## src/rtl/pic_pkg.sv

```systemverilog
// Shared constants for the PIC bus interface: INTA sequencer encoding,
// default CALL opcode and INTA pulse index values.
package pic_pkg;

   typedef enum logic [1:0] {
      INTA_IDLE = 2'd0,
      INTA_P1   = 2'd1,
      INTA_P2   = 2'd2,
      INTA_P3   = 2'd3
   } inta_state_t;

   localparam logic [7:0] CALL_OPCODE_DEFAULT = 8'hCD;

   localparam logic [1:0] INTA_IDX_NONE = 2'd0;
   localparam logic [1:0] INTA_IDX_1    = 2'd1;
   localparam logic [1:0] INTA_IDX_2    = 2'd2;
   localparam logic [1:0] INTA_IDX_3    = 2'd3;

endpackage

```

## src/rtl/pic_strobe_edge.sv

```systemverilog
// Registers one active-low bus strobe and flags its falling and rising edges.
module pic_strobe_edge (
   input  logic clk,
   input  logic rst_n,
   input  logic strobe_n,
   output logic fall,
   output logic rise
);

   logic strobe_q;

   always_ff @(posedge clk) begin
      if (!rst_n) strobe_q <= 1'b1;
      else        strobe_q <= strobe_n;
   end

   assign fall = strobe_q & ~strobe_n;
   assign rise = ~strobe_q & strobe_n;

endmodule

```

## src/rtl/pic_bus_interface.sv

```systemverilog
// 8259-style PIC bus interface: register reads/writes and the INTA vector sequence.
// Optional poll command support is enabled with `define PIC_POLL_EN.
//
// state     | meaning
// INTA_IDLE | no acknowledge in progress, bus reads/writes allowed
// INTA_P1   | first INTA pulse seen (8080: CALL opcode, 8086: no drive)
// INTA_P2   | second pulse, vector_lo; 8086 sequence ends on its rising edge
// INTA_P3   | third pulse (8080 only), vector_hi; sequence ends on its rising edge
module pic_bus_interface
   import pic_pkg::*;
#(
   parameter int         DATA_WIDTH  = 8,
   parameter logic [7:0] CALL_OPCODE = CALL_OPCODE_DEFAULT
) (
   input  logic                  clk,
   input  logic                  rst_n,
   input  logic                  cs_n,
   input  logic                  rd_n,
   input  logic                  wr_n,
   input  logic                  a0,
   input  logic                  inta_n,
   input  logic [DATA_WIDTH-1:0] data_in,
   output logic [DATA_WIDTH-1:0] data_out,
   output logic                  data_oe,
   output logic                  buf_en_n,
   output logic                  wr_pulse,
   output logic                  wr_a0,
   output logic [DATA_WIDTH-1:0] wr_data,
   input  logic [DATA_WIDTH-1:0] imr,
   input  logic [DATA_WIDTH-1:0] irr,
   input  logic [DATA_WIDTH-1:0] isr,
   input  logic                  read_reg_en,
   input  logic                  read_isr_sel,
   input  logic                  mode_8086,
   input  logic                  vector_drive,
   input  logic [DATA_WIDTH-1:0] vector_lo,
   input  logic [DATA_WIDTH-1:0] vector_hi,
   output logic                  inta_edge,
   output logic [1:0]            inta_index,
   output logic                  inta_done,
   input  logic                  poll_cmd,
   input  logic [DATA_WIDTH-1:0] poll_word,
   output logic                  poll_ack
);

   logic rd_fall, rd_rise, wr_fall, wr_rise, inta_fall, inta_rise;
   logic cs_q, mode_q, mode_eff, poll_pend, done_next;
   inta_state_t state, state_next;
   logic [1:0] index_next;
   logic vec_valid, drive_vec, read_active, read_valid;
   logic [DATA_WIDTH-1:0] vec_byte, read_byte;

   pic_strobe_edge u_rd_edge   (.clk(clk), .rst_n(rst_n), .strobe_n(rd_n),   .fall(rd_fall),   .rise(rd_rise));
   pic_strobe_edge u_wr_edge   (.clk(clk), .rst_n(rst_n), .strobe_n(wr_n),   .fall(wr_fall),   .rise(wr_rise));
   pic_strobe_edge u_inta_edge (.clk(clk), .rst_n(rst_n), .strobe_n(inta_n), .fall(inta_fall), .rise(inta_rise));

   logic unused_edges;
   assign unused_edges = rd_fall ^ wr_fall;

   // The mode used for P1 is the live input on entry, then the latched copy.
   assign mode_eff = (state == INTA_IDLE) ? mode_8086 : mode_q;

   always_comb begin
      state_next = state;
      done_next  = 1'b0;
      case (state)
         INTA_IDLE: if (inta_fall) state_next = INTA_P1;
         INTA_P1:   if (inta_fall) state_next = INTA_P2;
         INTA_P2: begin
            if (inta_fall && !mode_q) begin
               state_next = INTA_P3;
            end else if (inta_rise && mode_q) begin
               state_next = INTA_IDLE;
               done_next  = 1'b1;
            end
         end
         INTA_P3: begin
            if (inta_rise) begin
               state_next = INTA_IDLE;
               done_next  = 1'b1;
            end
         end
         default: state_next = INTA_IDLE;
      endcase
   end

   always_comb begin
      index_next = INTA_IDX_NONE;
      vec_valid  = 1'b0;
      vec_byte   = '0;
      case (state_next)
         INTA_P1: begin
            index_next = INTA_IDX_1;
            vec_valid  = !mode_eff;
            vec_byte   = DATA_WIDTH'(CALL_OPCODE);
         end
         INTA_P2: begin
            index_next = INTA_IDX_2;
            vec_valid  = 1'b1;
            vec_byte   = vector_lo;
         end
         INTA_P3: begin
            index_next = INTA_IDX_3;
            vec_valid  = 1'b1;
            vec_byte   = vector_hi;
         end
         default: ;
      endcase
   end

   assign drive_vec = ~inta_n & vector_drive & vec_valid;

   // A low inta_n in IDLE is the start of an acknowledge, so it blocks reads too.
   assign read_active = ~cs_n & ~rd_n & inta_n & (state == INTA_IDLE);

   always_comb begin
      read_valid = 1'b1;
      read_byte  = '0;
      if (poll_pend)        read_byte = poll_word;
      else if (a0)          read_byte = imr;
      else if (read_reg_en) read_byte = read_isr_sel ? isr : irr;
      else                  read_valid = 1'b0;
   end

   always_ff @(posedge clk) begin
      if (!rst_n) begin
         state      <= INTA_IDLE;
         mode_q     <= 1'b0;
         cs_q       <= 1'b1;
         data_out   <= '0;
         data_oe    <= 1'b0;
         wr_pulse   <= 1'b0;
         wr_a0      <= 1'b0;
         wr_data    <= '0;
         inta_edge  <= 1'b0;
         inta_index <= INTA_IDX_NONE;
         inta_done  <= 1'b0;
      end else begin
         state     <= state_next;
         cs_q      <= cs_n;
         inta_edge <= inta_fall;
         inta_done <= done_next;
         if (state == INTA_IDLE && inta_fall) mode_q <= mode_8086;
         if (inta_fall) inta_index <= index_next;
         if (!cs_n && !wr_n) begin
            wr_a0   <= a0;
            wr_data <= data_in;
         end
         wr_pulse <= wr_rise & ~cs_q & (state == INTA_IDLE);
         if (drive_vec) begin
            data_out <= vec_byte;
            data_oe  <= 1'b1;
         end else if (read_active && read_valid) begin
            data_out <= read_byte;
            data_oe  <= 1'b1;
         end else begin
            data_oe  <= 1'b0;
         end
      end
   end

   assign buf_en_n = ~data_oe;

`ifdef PIC_POLL_EN
   logic poll_hit;
   assign poll_hit = rd_rise & poll_pend & ~cs_q & (state == INTA_IDLE);

   // A poll command landing on the acknowledging edge re-arms the flag.
   always_ff @(posedge clk) begin
      if (!rst_n) begin
         poll_pend <= 1'b0;
         poll_ack  <= 1'b0;
      end else begin
         poll_pend <= poll_cmd | (poll_pend & ~poll_hit);
         poll_ack  <= poll_hit;
      end
   end
`else
   logic unused_poll;
   assign unused_poll = poll_cmd ^ rd_rise;
   assign poll_pend   = 1'b0;
   assign poll_ack    = 1'b0;
`endif

endmodule

```

## config.mk

```make
export PLATFORM = asap7
export DESIGN_NAME = pic_bus_interface
export DESIGN_NICKNAME = d
export VERILOG_FILES = /design/src/rtl/pic_pkg.sv /design/src/rtl/pic_strobe_edge.sv /design/src/rtl/pic_bus_interface.sv
export SDC_FILE = /design/constraint.sdc
export NUM_CORES = 1
export LEC_CHECK = 0
export BUFFER_PORTS_ARGS = -buffer_cell BUFx2_ASAP7_75t_R
export CELL_PAD_IN_SITES_DETAIL_PLACEMENT = 1
export CELL_PAD_IN_SITES_GLOBAL_PLACEMENT = 1
export CORE_MARGIN = 1.2
export CORE_UTILIZATION = 38
export CORNER = BC
export CTS_BUF_LIST = BUFx4_ASAP7_75t_R
export CTS_CLUSTER_DIAMETER = 30
export CTS_CLUSTER_SIZE = 12
export DETAILED_ROUTE_END_ITERATION = 8
export PLACE_DENSITY = 0.91
export SLEW_MARGIN = 20
export SYNTH_ARGS = -nofsm -noshare
export SYNTH_HDL_FRONTEND = slang
export SYNTH_SLANG_ARGS = --single-unit
```

## constraint.sdc

```tcl
# times in ps, capacitances in fF
create_clock -name clk -period 470 [get_ports clk]
set_input_delay 47 -clock clk [delete_from_list [all_inputs] [get_ports clk]]
set_output_delay 47 -clock clk [all_outputs]
set_load 3 [all_outputs]
```

# ---- Word level (Yosys, flattened, before mapping)
# Index checks and enable logic that the tools add are counted.
dict set report op_classes {
  add_sub_neg 0
  multipliers 0
  div 0
  n_lt_le_gt_ge 0
  eq_ne 6
  shift 0
  mux 23
  n_bitwise 17
  reduce_logical 12
}
# operator n
set op_table {}
lappend op_table {{8-bit two-way mux} 5}
lappend op_table {{8-bit case mux with 3 select lines} 1}
lappend op_table {{1-bit bitwise AND} 10}
lappend op_table {{2-bit two-way mux} 5}
lappend op_table {{2-bit equality test, second input constant} 4}
lappend op_table {{1-bit two-way mux} 8}
lappend op_table {{2-bit case mux with 4 select lines} 1}
lappend op_table {{1-bit NOT} 7}
lappend op_table {{2-bit case mux with 3 select lines} 1}
lappend op_table {{1-bit logical AND} 5}
lappend op_table {{2-bit by 1-bit equality test with 1-bit output, second input constant} 2}
lappend op_table {{1-bit logical NOT} 4}
lappend op_table {{1-bit case mux with 2 select lines} 2}
lappend op_table {{2-bit logical NOT} 1}
lappend op_table {{2-bit nonzero test} 1}
lappend op_table {{2-bit OR reduction} 1}
dict set report word_totals {
  regBits 29
  latch_bits 0
  mem_bits_rw 0
  mem_bits_ro 0
  inputBits 68
  out_inout_bits 25
  wordCells 71
  mem_count 0
}

# ---- Longest topological paths before layout
# Gate-level depths: netlist (run 1).
dict set report depth {
  word_depth 11
  depth_mapped 6
  depth_no_buf 5
}

# ---- Hierarchy
# A second synthesis (run 1) with hierarchy kept.
dict set report unflattened {
  cells_unflattened 197
  area_unflattened_um2 24.130
}
# mod instances cells_per_inst area_per_inst_um2 seq_area_each_um2
set by_module_without_submodules {}
lappend by_module_without_submodules {pic_bus_interface 1 187 22.672 7.873}
lappend by_module_without_submodules {pic_strobe_edge 2 5 0.729 0.292}

# ---- Worst setup path after synthesis (run 1)
# No wires, ideal clock.
dict set report synth_path {
  path_type {in2reg}
  startpoint {in inta_n}
  endpoint {reg data_out[1]}
  setup_ps 15.2
  arrival_time_ps 163.7
  required_ps 454.8
  path_slack_ps 291.1
  stages 6
  path_buffers 1
  path_cell_list {BUFx3 -> NOR2x1 -> AND3x2 -> AO31x2 -> AO221x1 -> OA211x2}
}
dict set report synth_via {
  elab_chain_len 10
  word_cells_on_any_way 24
  classes_between {eq/ne: 3; mux: 9; bitwise: 7; reduce/logical: 5}
}
# element line_no
set synth_lines {}
lappend synth_lines {{start: declaration} pic_bus_interface.sv:21} ;# input logic inta_n,
lappend synth_lines {{1-bit bitwise AND or 1-bit NOT (tied branches)} {pic_strobe_edge.sv:18, pic_strobe_edge.sv:17, pic_bus_interface.sv:111}}
lappend synth_lines {{1-bit logical AND or 1-bit bitwise AND (tied branches)} {pic_bus_interface.sv:72, pic_strobe_edge.sv:17}}
lappend synth_lines {{2-bit two-way mux or 1-bit logical AND (tied branches)} {pic_bus_interface.sv:72, pic_bus_interface.sv:70}}
lappend synth_lines {{2-bit two-way mux} pic_bus_interface.sv:70} ;# if (inta_fall && !mode_q) begin
lappend synth_lines {{2-bit case mux with 4 select lines} pic_bus_interface.sv:66} ;# case (state)
lappend synth_lines {{2-bit equality test} pic_bus_interface.sv:91} ;# case (state_next)
lappend synth_lines {{2-bit OR reduction (no line)} -}
lappend synth_lines {{1-bit case mux with 2 select lines} pic_bus_interface.sv:91}
lappend synth_lines {{1-bit bitwise AND} pic_bus_interface.sv:111} ;# assign drive_vec = ~inta_n & vector_drive & vec_valid;
lappend synth_lines {{8-bit two-way mux or 2-bit nonzero test (tied branches)} -}
lappend synth_lines {{end signal: assignment} pic_bus_interface.sv:151} ;# data_out <= vec_byte;
lappend synth_lines {{end signal: assignment} pic_bus_interface.sv:154} ;# data_out <= read_byte;
lappend synth_lines {{end: declaration} pic_bus_interface.sv:23} ;# output logic [DATA_WIDTH-1:0] data_out,
# Several ways; a longest one is shown, not always the timed one.
# A chain may end at the register's enable or synchronous reset.

# ---- Worst setup path in the final report (run 1)
dict set report layout_path {
  startpoint {reg state[0]}
  endpoint {reg data_out[1]}
}
dict set report layout_via {
  elab_chain_len 8
  word_cells_on_any_way 23
  classes_between {eq/ne: 6; mux: 10; bitwise: 2; reduce/logical: 5}
}
# element line_no
set layout_lines {}
lappend layout_lines {{start: declaration} pic_bus_interface.sv:48} ;# inta_state_t state, state_next;
lappend layout_lines {{start signal: assignment} pic_bus_interface.sv:139} ;# state <= state_next;
lappend layout_lines {{2-bit two-way mux} pic_bus_interface.sv:72} ;# end else if (inta_rise && mode_q) begin
lappend layout_lines {{2-bit two-way mux} pic_bus_interface.sv:70}
lappend layout_lines {{2-bit case mux with 4 select lines} pic_bus_interface.sv:66}
lappend layout_lines {{2-bit equality test} pic_bus_interface.sv:91}
lappend layout_lines {{2-bit OR reduction (no line)} -}
lappend layout_lines {{1-bit case mux with 2 select lines} pic_bus_interface.sv:91}
lappend layout_lines {{1-bit bitwise AND} pic_bus_interface.sv:111}
lappend layout_lines {{8-bit two-way mux or 2-bit nonzero test (tied branches)} -}
# Several ways; a longest one is shown, not always the timed one.

==> results by group, run 1 <==
Worst setup path
  • Max Fanout on Critical Path: 12
  • Endpoint type of the worst setup path: flop
  • Crit path launch type: flop
  • Worst Path Arrival: 221 ps
  • Max incr delay on CP: ~66 ps
  • Crit-path cells: NOR2x1, AND3x2, AO31x2, AO221x1, OA211x2
  • Crit-path slowest cell: DFFHQNx1
  • Crit Path Class: reg2reg
  • WP data required: ~500 ps

Clock tree
  • Setup Buffers After CTS: 0
  • Clk buf depth: 2
  • TritonCTS buffer count: 5
  • PostCTS Resize Cnt: 0
  • Latest clock arrival within the worst-skew pair: slightly above 40 ps
  • Root Driver: BUFx4
  • Post-CTS Hold Fix Bufs: 0
  • Clk slew on worst S/H paths: 15 ps
  • Clock H-tree levels: 2
  • CTS tree: done
  • Clock sinks: 29

Run status
  • Outcome: finished, final reports clean

Synthesis
  • Synth area leader: DFFHQNx1
  • Adder-cell area share of the yosys netlist: 0%
  • Synth top area share: 35.22%
  • Largest family of logic cells by synthesized area: compound AO/OA/AOI/OAI gates
  • #FFs+latches synth: 29
  • Syn Area/Cell: approximately 0.12 um2
  • Compound-Gate Fraction of Synth Area: between 30% and 40%
  • Top-count cell post-synth: INVx1
  • Yosys warns: 1
  • Synth async-reset ratio: 0%
  • Top_reg_cell synth: DFFHQNx1
  • Top post-synthesis cells by count: INVx1, DFFHQNx1, AO21x1
  • Synth area leaders: DFFHQNx1, AO22x1, OA211x2
  • Yosys cell types: 30
  • Seq/Total Area, Yosys: a little over a third
  • Syn Nets: roughly 260
  • Xor-xnor portion of the synthesized cell area: 0%
  • Simple-Gate Fraction of Synth Area: roughly a fifth
  • Post-Synthesis Cell Area: 24.01 um2
  • Syn Inst Count: between 150 and 200

Place
  • Post-DP HPWL: around 490 um
  • Port bufs: between 80 and 90
  • Inst Count DP: between 300 and 400
  • Area post-placement: 30.65 um2
  • GPL Wtd Cong: between 0.5 and 0.6
  • Place WS: 274.5 ps

Die
  • Row count: 28
  • Initial Util: 40.29%
  • Die Height: 10.35 um
  • Core ar.: roughly 60 um2
  • Die area: 107.1 um2
  • Number of I/O pins: just over 90
  • Die X: between 10 and 15 um

STA
  • Worst Max-Slew Pin Slew: around 74 ps
  • Fmax: 5314 MHz
  • Fin worst setup slack: roughly 280 ps
  • Setup violation total in the final timing report: 0
  • RSZ-0062 raised after global routing: no
  • Final Skew: around 2.1 ps
  • Relative slew slack: approximately three quarters
  • Tmin final: between 150 and 200 ps
  • Final Max Slew Viols: 0
  • Fin. Hold Viols: 0
  • Tcrit/Tclk final: between 40% and 50%
  • TNS Setup: 0 ps

Drt
  • Vias/cell: 6.106
  • Wire length on M3: around 240 um
  • First-pass iteration count of the detailed router: 2
  • DR iter-0 viols: 43
  • Via count: slightly above 2000
  • ANT nets after route: 0
  • DRC violations left: 0
  • M2 wire length: ~220 um
  • Drt wl/cell: 1.743 um
  • Total wire length: between 500 and 600 um
  • M4 wire length: approximately 55 um

Cells and area
  • Fin area: 31.36 um2
  • Area Overhead vs Synth: 30.60%
  • Layout fillers: around 460
  • Finished Layout Cells: ~330
  • Share of cells above drive strength 1: approximately half
  • Antenna diode instance count: 0
  • Nets: between 300 and 400

Global routing
  • Largest net degree at the start of global routing: 31
  • Grt total ovfl: 0
  • Number of global-route vias before repair: between 2000 and 2500
  • Overall Global Routing Usage: 6.763%
  • First-pass GRT wire length: roughly 940 um

Power
  • Lkg Pwr: roughly 0.018 uW
  • Peak supply drop: 1.520 mV
  • PD cells: around 7600 nW/um2

Flow run
  • Max-cap violations: 0

Min path
  • Hold Crit Class: in2reg
[final timing paths]
kind | from | endpoint | slack (ps) | depth (start not counted)
worst max-delay path | state[0] | data_out[1] | 282 | 5
worst min-delay path | cs_n | cs_q | 19 | 3
worst max register to register | state[0] | data_out[1] | 282 | 5
worst min register to register | u_wr_edge.strobe_q | wr_pulse | 33 | 1
[cell families (layout without fill, tap and decap cells)]
family	after synthesis	in the layout
compound gates	72	72
simple gates	51	51
buf+inv	43	122
flops	29	29
other cells	1	1
[registers in the layout, summed over array words and instances, names as in the netlist, 2 cells and up]
register    flops
wr_data         8
inta_index      2
state           2
data_out        8
[metrics by stage]
step	power [uW]	util, %	hold slack, ps
CTS	239.3	52.62	18.26
detailed placement	178.0	51.42	32.58
global route	245.9	52.62	18.17
finish	237.6	52.62	18.82
global placement	177.0	51.42	32.17
floorplan	159.2	-	31.90
[worst max-delay path, delay by kind of cell, from the launching register on]
kind               cells  cell delay [ps]
and+or+nand+nor        2               45
AOI/OAI and AO/OA      3               68
DFF                    1               66
[area by class of cell]
class	instances	area, um2	share of cell area (%)
clock buffers	5	0.5103	1.627
inverters	32	1.429	4.556
clock inverters	3	0.2041	0.6509
well taps	56	1.633	5.207
repair buffers	82	5.978	19.06
flip-flops and latches	29	8.456	26.96
multi-input cells	123	13.11	41.79
tie cells	1	0.04374	0.1395
[power breakdown]
group          internal (uW)  switching [uW]  total, uW
combinational           36.1            30.7       66.9
sequential               102            6.14        108
clock                   28.1            35.1       63.1
total                    166            71.9        238
[metal layers]
metal,vias to the layer above,track usage (%),share of wire [%]
M2,1013,13.81,38
M3,127,11.90,42
M1,830,-,-
M6,0,0,0
M4,51,3.068,9.5
M7,-,0,0
M5,0,4.711,10
[cell usage in the layout (no fill, tap or decap), types with 2 or more instances in the layout]
master and instances:
BUFx2 82, INVx1 31, DFFHQNx1 29, AO21x1 21, NAND2x1 18, AO22x1 18
OA211x2 16, AND2x2 16, AO22x2 5, BUFx4 5, OR2x2 4, NOR2x1 3
AO221x1 3, AOI21x1 2, OAI21x1 2, OR3x1 2, OA21x2 2, AND3x1 2
INVx2 2
(Power assumes the default switching activity.)
==> run 2, diff against run 1 <==
ABC_AREA = 1   (was unset)
CORE_UTILIZATION = 33   (was 38)
PLACE_DENSITY = 0.83   (was 0.91)
clock period = 160 ps   (was 470 ps; I/O delays follow)
==> run 2 against run 1 <==
  * The run now ends with setup timing unresolved
  * Synthesized cell count grew 18%
  * Register-to-register slack worse by 310 ps
  * Clock power grew to 3.0 times the previous value
  * Via count is 13% higher
  * Synthesized area rose by 10%
  * Global-route usage rose by 0.084 points
  * Hold slack got worse by 16 ps
  * Core utilization is 2.6 points lower
  * Sequential power grew to 2.8 times the previous value
  * Clock skew down 0.26 ps
  * Maximum frequency increased by 0.69%
==> results by group, run 2 <==
Run status
  • Outcome: finished with violations (was finished, final reports clean)
  • Violated checks: setup timing

Worst setup path
  • WP buf/inv: 3 (was 0)
  • Worst Path Arrival: 218 ps (was 221 ps)
  • Cell family with most CP delay: flip-flops (was compound AO/OA/AOI/OAI gates)
  • Crit path launch type: flop (unchanged)
  • Max incr delay on CP: 48 ps (was 66 ps)
  • Endpoint type of the worst setup path: flop (unchanged)
  • R2r setup slk: -27 ps (was 282 ps)
  • Crit-path slowest cell: DFFHQNx1 (unchanged)
  • Crit-path cells: NAND2x1, INVx1, AOI21x1, NOR2x2, INVx4, OAI21x1, BUFx6f, NAND2x2, OAI21x1, AOI21x1 (was NOR2x1, AND3x2, AO31x2, AO221x1, OA211x2)
  • Crit Path Class: reg2reg (unchanged)
  • Max Fanout on Critical Path: 7 (was 12)
  • WP data required: 191 ps (was 503 ps)

Place
  • Place WS: -29.37 ps (was 274.5 ps)
  • Area post-placement: 36.28 um2 (was 30.65 um2)
  • Post-DP HPWL: 580.4 um (was 491.7 um)
  • Port bufs: 82 (unchanged)
  • GPL Wtd Cong: 0.5297 (was 0.5084)

Drt
  • Drt wl/cell: 1.655 um (was 1.743 um)
  • ANT nets after route: 0 (unchanged)
  • M2 wire length: 254 um (was 219 um)
  • First-pass iteration count of the detailed router: 2 (unchanged)
  • Via count: 2293 (was 2021)
  • M4 wire length: 89 um (was 55 um)
  • DR iter-0 viols: 16 (was 43)
  • Total wire length: 690 um (was 577 um)
  • Vias/cell: 5.499 (was 6.106)
  • DRC violations left: 0 (unchanged)
  • Wire length on M3: 316 um (was 241 um)

STA
  • Fin. Hold Viols: 0 (unchanged)
  • Fin worst setup slack: -26.88 ps (was 281.8 ps)
  • Tcrit/Tclk final: 116.8% (was 40.04%)
  • Final Skew: 1.883 ps (was 2.143 ps)
  • Tmin final: 186.9 ps (was 188.2 ps)
  • Relative slew slack: 82.52% (was 76.78%)
  • Fmax: 5351 MHz (was 5314 MHz)
  • Final Max Slew Viols: 0 (unchanged)
  • Worst Max-Slew Pin Slew: 55.93 ps (was 74.32 ps)
  • TNS Setup: -200.1 ps (was 0 ps)
  • RSZ-0062 raised after global routing: yes (was no)
  • Setup violation total in the final timing report: 10 (was 0)

Cells and area
  • Area Overhead vs Synth: 45.08% (was 30.60%)
  • Nets: 420 (was 342)
  • Layout fillers: 591 (was 461)
  • Area taken by multi-input logic gates: 15.13 um2 (was 13.11 um2)
  • Largest regs: data_out: 8 flops, wr_data: 8 flops (unchanged)
  • Fin area: 38.48 um2 (was 31.36 um2)
  • Share of cells above drive strength 1: 50.14% (was 50.55%)
  • Commonest non-fill, non-tap cell in the layout: BUFx2 (unchanged)
  • Reg area: 8.471 um2 (was 8.456 um2)
  • Most frequent cells in the layout: BUFx2, INVx1, NAND2x1 (was BUFx2, INVx1, DFFHQNx1)
  • Antenna diode instance count: 0 (unchanged)

Synthesis
  • Synth top area share: 31.89% (was 35.22%)
  • Syn Inst Count: 232 (was 196)
  • Yosys warns: 1 (unchanged)
  • Post-Synthesis Cell Area: 26.52 um2 (was 24.01 um2)
  • Yosys cell types: 24 (was 30)
  • Top_reg_cell synth: DFFHQNx1 (unchanged)
  • Syn Nets: 300 (was 264)
  • Syn Area/Cell: 0.1143 um2 (was 0.1225 um2)
  • Synth area leaders: DFFHQNx1, NAND2x1, OAI21x1 (was DFFHQNx1, AO22x1, OA211x2)
  • Top post-synthesis cells by count: INVx1, NAND2x1, DFFHQNx1 (was INVx1, DFFHQNx1, AO21x1)
  • Synth async-reset ratio: 0% (unchanged)
  • Seq/Total Area, Yosys: 31.89% (was 35.22%)
  • Synth area leader: DFFHQNx1 (unchanged)
  • Top-count cell post-synth: INVx1 (unchanged)
  • #FFs+latches synth: 29 (unchanged)

Clock tree
  • Clock H-tree levels: 2 (unchanged)
  • TritonCTS buffer count: 5 (unchanged)
  • Latest clock arrival within the worst-skew pair: 41 ps (was 40 ps)
  • Root Driver: BUFx4 (unchanged)
  • CTS tree: done (unchanged)
  • Clk slew on worst S/H paths: 15 ps (about the same)
  • Clk buf depth: 2 (unchanged)
  • Clock sinks: 29 (unchanged)

Global routing
  • Number of global-route vias before repair: 2391 (was 2067)
  • Largest net degree at the start of global routing: 20 (was 31)
  • First-pass GRT wire length: 1.120 mm (was 941 um)
  • Overall Global Routing Usage: 6.847% (was 6.763%)
  • Grt total ovfl: 0 (unchanged)

Power
  • Power, Total: 749.6 uW (was 237.6 uW)
  • Peak supply drop: 4.522 mV (was 1.520 mV)
  • PD cells: 19480 nW/um2 (was 7578 nW/um2)
  • Lkg Pwr: 0.02451 uW (was 0.01802 uW)

Die
  • Initial Util: 34.45% (was 40.29%)
  • Row count: 32 (was 28)
  • Die X: 11.36 um (was 10.35 um)
  • Core ar.: 76.98 um2 (was 59.60 um2)
  • Die area: 129.1 um2 (was 107.1 um2)
  • Die Height: 11.36 um (was 10.35 um)
  • Number of I/O pins: 93 (unchanged)

Flow run
  • Max-cap violations: 0 (unchanged)

Min path
  • Hold Crit Class: in2reg (unchanged)
[run 2: changes by cell type after synthesis, moves of 3 or more]
cell	previous run	this run
AO22x2	5	0
AND2x2	16	11
OA211x2	16	12
AO221x1	3	0
AO22x1	18	0
AOI21x1	2	19
NOR2x1	3	9
NAND2x1	18	35
INVx1	31	50
OAI21x1	2	23
AO32x1	0	5
NAND3x1	0	8
AO21x1	21	0
[run 2: kinds of logic (layout without fill, tap and decap cells)]
group | after synthesis | in the layout | synth area share, %
buffers and inverters | 64 | 185 | 12.42
DFF | 29 | 29 | 31.89
AOI/OAI and AO/OA | 63 | 63 | 27.76
other | 1 | 1 | 0.1649
and+or+nand+nor | 75 | 75 | 27.76
[run 2: metal layers]
| metal | GRT usage [%] | up-vias | part of all wire [%] |
|---|---|---|---|
| M5 | 1.940 | 0 | 4.3 |
| M7 | 0 | - | 0 |
| M1 | - | 970 | - |
| M2 | 14.54 | 1171 | 37 |
| M3 | 13.08 | 120 | 46 |
| M4 | 3.905 | 32 | 13 |
| M6 | 0 | 0 | 0 |
[run 2: tightest hold or removal path, cell delays in order]
cell	delay, ps
BUFx2	11
INVx1	6
OAI21x1	7
OAI21x1	9
AOI21x1	6
[run 2: report_power, final]
part | switching [uW] | internal [uW]
combinational | 134 | 121
sequential | 10.4 | 296
clock | 106 | 82.5
total | 250 | 499
[run 2: final timing paths]
kind,startpoint,cells after the start,endpoint
setup / recovery,u_inta_edge.strobe_q,10,data_out[4]
hold / removal,vector_lo[5],5,data_out[5]
setup reg to reg,u_inta_edge.strobe_q,10,data_out[4]
hold reg to reg,u_wr_edge.strobe_q,1,wr_pulse
[run 2: stage by stage]
stage	cells	hold slack, ps	util [%]
4_1_cts	418	2.136	50.09
3_3_place_gp	395	31.68	47.12
5_1_grt	417	1.511	49.98
6_report	417	2.470	49.98
2_1_floorplan	232	17.37	-
3_5_place_dp	395	32.95	47.12
[run 2: layout make-up]
class	instances	share of cell area, %
Clock buffer	5	1.326
Clock inverter	3	0.5305
Inverter	54	6.442
Multi-Input combinational cell	138	39.33
Sequential cell	29	22.02
Tap cell	64	4.850
Tie cell	1	0.1137
Timing Repair Buffer	123	25.39
[run 2: timing repair]
item / 4_1_cts / 5_1_grt
hold endpoints to repair: 13 / 0
gates resized for setup: 10 / 0
hold buffers: 14 / 0
pin swaps: 9 / 2
gates cloned: 0 / 0
setup buffers: 2 / 0
endpoints found under the setup margin: 10 / 11
==> run 3, diff against run 2 <==
CELL_PAD_IN_SITES_DETAIL_PLACEMENT = unset   (was 1)
CELL_PAD_IN_SITES_GLOBAL_PLACEMENT = unset   (was 1)
CORE_UTILIZATION = 43   (was 33)
PLACE_DENSITY = 0.8   (was 0.83)
==> run 3 against run 2 <==
  * The run still ends with setup timing unresolved
  * Clock power down 3%
  * Sequential share of layout area rose by 0.32 points
  * Global-route usage grew 0.54 points
  * Cell area fell by 1.4%
  * Clock skew decreased by 0.21 ps
  * Routed wire length decreased by 10%
  * Power decreased by 1.1%
  * Worst setup slack about the same
  * First-iteration DRC count grew 81%
  * Core utilization is 15 points higher
  * Critical path type unchanged
  * Largest power group unchanged
  * Highest routed layer unchanged
==> results by group, run 3 (synthesis gave the netlist of run 2 again) <==
Run status
  • Outcome: finished with violations (unchanged)
  • Violated checks: setup timing (unchanged)

Cells and area
  • Fin area: 37.92 um2 (was 38.48 um2)
  • Area Overhead vs Synth: 42.99% (was 45.08%)
  • Most frequent cells in the layout: BUFx2, INVx1, NAND2x1 (unchanged)
  • Nets: 418 (was 420)
  • Commonest non-fill, non-tap cell in the layout: BUFx2 (unchanged)
  • Share of cells above drive strength 1: 49.86% (was 50.14%)
  • Reg area: 8.471 um2 (unchanged)
  • Area taken by multi-input logic gates: 15.13 um2 (unchanged)
  • Layout fillers: 325 (was 591)
  • Antenna diode instance count: 0 (unchanged)
  • Largest regs: data_out: 8 flops, wr_data: 8 flops (unchanged)

Drt
  • First-pass iteration count of the detailed router: 2 (unchanged)
  • Vias/cell: 5.560 (was 5.499)
  • DRC violations left: 0 (unchanged)
  • Drt wl/cell: 1.526 um (was 1.655 um)
  • Via count: 2263 (was 2293)
  • ANT nets after route: 0 (unchanged)
  • Total wire length: 621 um (was 690 um)
  • DR iter-0 viols: 29 (was 16)

Die
  • Row count: 28 (was 32)
  • Core ar.: 58.79 um2 (was 76.98 um2)
  • Number of I/O pins: 93 (unchanged)
  • Die X: 10.25 um (was 11.36 um)
  • Initial Util: 45.11% (was 34.45%)
  • Die area: 105.1 um2 (was 129.1 um2)
  • Die Height: 10.25 um (was 11.36 um)

Clock tree
  • CTS tree: done (unchanged)
  • Clock sinks: 29 (unchanged)
  • TritonCTS buffer count: 5 (unchanged)
  • Clock H-tree levels: 2 (unchanged)
  • Clk slew on worst S/H paths: 15 ps (about the same)
  • Latest clock arrival within the worst-skew pair: 40 ps (was 41 ps)
  • Clk buf depth: 2 (unchanged)
  • Root Driver: BUFx4 (unchanged)

STA
  • Setup violation total in the final timing report: 10 (unchanged)
  • Final Skew: 1.676 ps (was 1.883 ps)
  • Relative slew slack: 71.46% (was 82.52%)
  • Fmax: 5352 MHz (was 5351 MHz)
  • TNS Setup: -211.9 ps (was -200.1 ps)
  • Worst Max-Slew Pin Slew: 91.33 ps (was 55.93 ps)
  • Tcrit/Tclk final: 116.8% (about the same)
  • Final hold slack: 0.4423 ps (was 2.470 ps)
  • Fin worst setup slack: -26.85 ps (was -26.88 ps)
  • RSZ-0062 raised after global routing: yes (unchanged)
  • Fin. Hold Viols: 0 (unchanged)
  • Final Max Slew Viols: 0 (unchanged)
  • Tmin final: 186.9 ps (about the same)

Global routing
  • Number of global-route vias before repair: 2235 (was 2391)
  • First-pass GRT wire length: 971 um (was 1.120 mm)
  • Largest net degree at the start of global routing: 19 (was 20)
  • Grt total ovfl: 0 (unchanged)
  • Overall Global Routing Usage: 7.387% (was 6.847%)

Power
  • Peak supply drop: 4.109 mV (was 4.522 mV)
  • Power, Total: 741.1 uW (was 749.6 uW)
  • Lkg Pwr: 0.02408 uW (was 0.02451 uW)
  • PD cells: 19540 nW/um2 (was 19480 nW/um2)

Min path
  • Hold_sp: wr_n (was vector_lo[5])
  • Hold Crit Class: in2reg (unchanged)

Place
  • Port bufs: 82 (unchanged)
  • GPL Wtd Cong: 0.5264 (was 0.5297)
  • Place WS: -29.27 ps (was -29.37 ps)
  • Area post-placement: 35.60 um2 (was 36.28 um2)
  • Post-DP HPWL: 504 um (was 580.4 um)

Worst setup path
  • Worst setup startpoint: state[0] (was u_inta_edge.strobe_q)
  • R2r startpoint: state[0] (was u_inta_edge.strobe_q)
  • Crit path launch type: flop (unchanged)
  • WP data required: 188 ps (was 191 ps)
  • Crit Path Class: reg2reg (unchanged)
  • Endpoint type of the worst setup path: flop (unchanged)
  • Worst Path Arrival: 215 ps (was 218 ps)
  • Max Fanout on Critical Path: 7 (unchanged)

Flow run
  • Max-cap violations: 0 (unchanged)
## run 3: cell types whose count changed in the layout (fill, tap and decap cells not counted), sizes merged
cell / previous run / this run
BUF: 128 / 126
## run 3: path summary, 6_finish.rpt
path,endpoint,slack [ps],cells after the start
setup reg to reg,data_out[5],-27,10
hold reg to reg,wr_pulse,36,1
setup / recovery,data_out[5],-27,10
hold / removal,u_wr_edge.strobe_q,0.4,4
## run 3: final cells by class
| cell class | instances | share of cell area [%] |
|---|---|---|
| Multi-Input combinational cell | 138 | 39.91 |
| Timing Repair Buffer | 121 | 24.91 |
| Sequential cell | 29 | 22.34 |
| Inverter | 54 | 6.613 |
| Tap cell | 56 | 4.306 |
| Clock buffer | 5 | 1.346 |
| Clock inverter | 3 | 0.4614 |
| Tie cell | 1 | 0.1153 |
## run 3: report_power, final
group	total (uW)	internal [uW]	switching, uW
combinational	252	119	133
clock	183	80.7	102
sequential	306	296	10.2
## run 3: routing by layer
metal  global-route usage, %  wire length, um  up-vias
M7                         0                0        -
M4                     4.391               99       33
M5                     2.835               30        0
M3                     13.86              271      144
M1                         -                -      966
M2                     15.15              220     1120
M6                         0                0        0
## run 3: critical path, cell delays in order (launching register included)
cell and delay [ps]:
DFFHQNx2 44, BUFx6f 17, NOR2x1 7, AND2x2 18, NOR2x1 11, AOI21x1 12, OAI21x1 12, BUFx6f 20
NAND2x2 10, OAI21x1 10, AOI21x1 9
## run 3: repair_timing
action,in CTS,in global routing
endpoints found under the hold margin,13,0
cloned,1,0
pin swaps,5,2
gates resized for setup,9,0
setup endpoints to repair,10,10
setup buffers,1,4
hold buffers,12,0
## run 3: stage by stage
step | util, % | std cells
3_5_place_dp | 60.57 | 382
3_3_place_gp | 60.57 | 382
4_1_cts | 63.91 | 403
6_report | 64.51 | 407
2_1_floorplan | - | 232
5_1_grt | 64.51 | 407
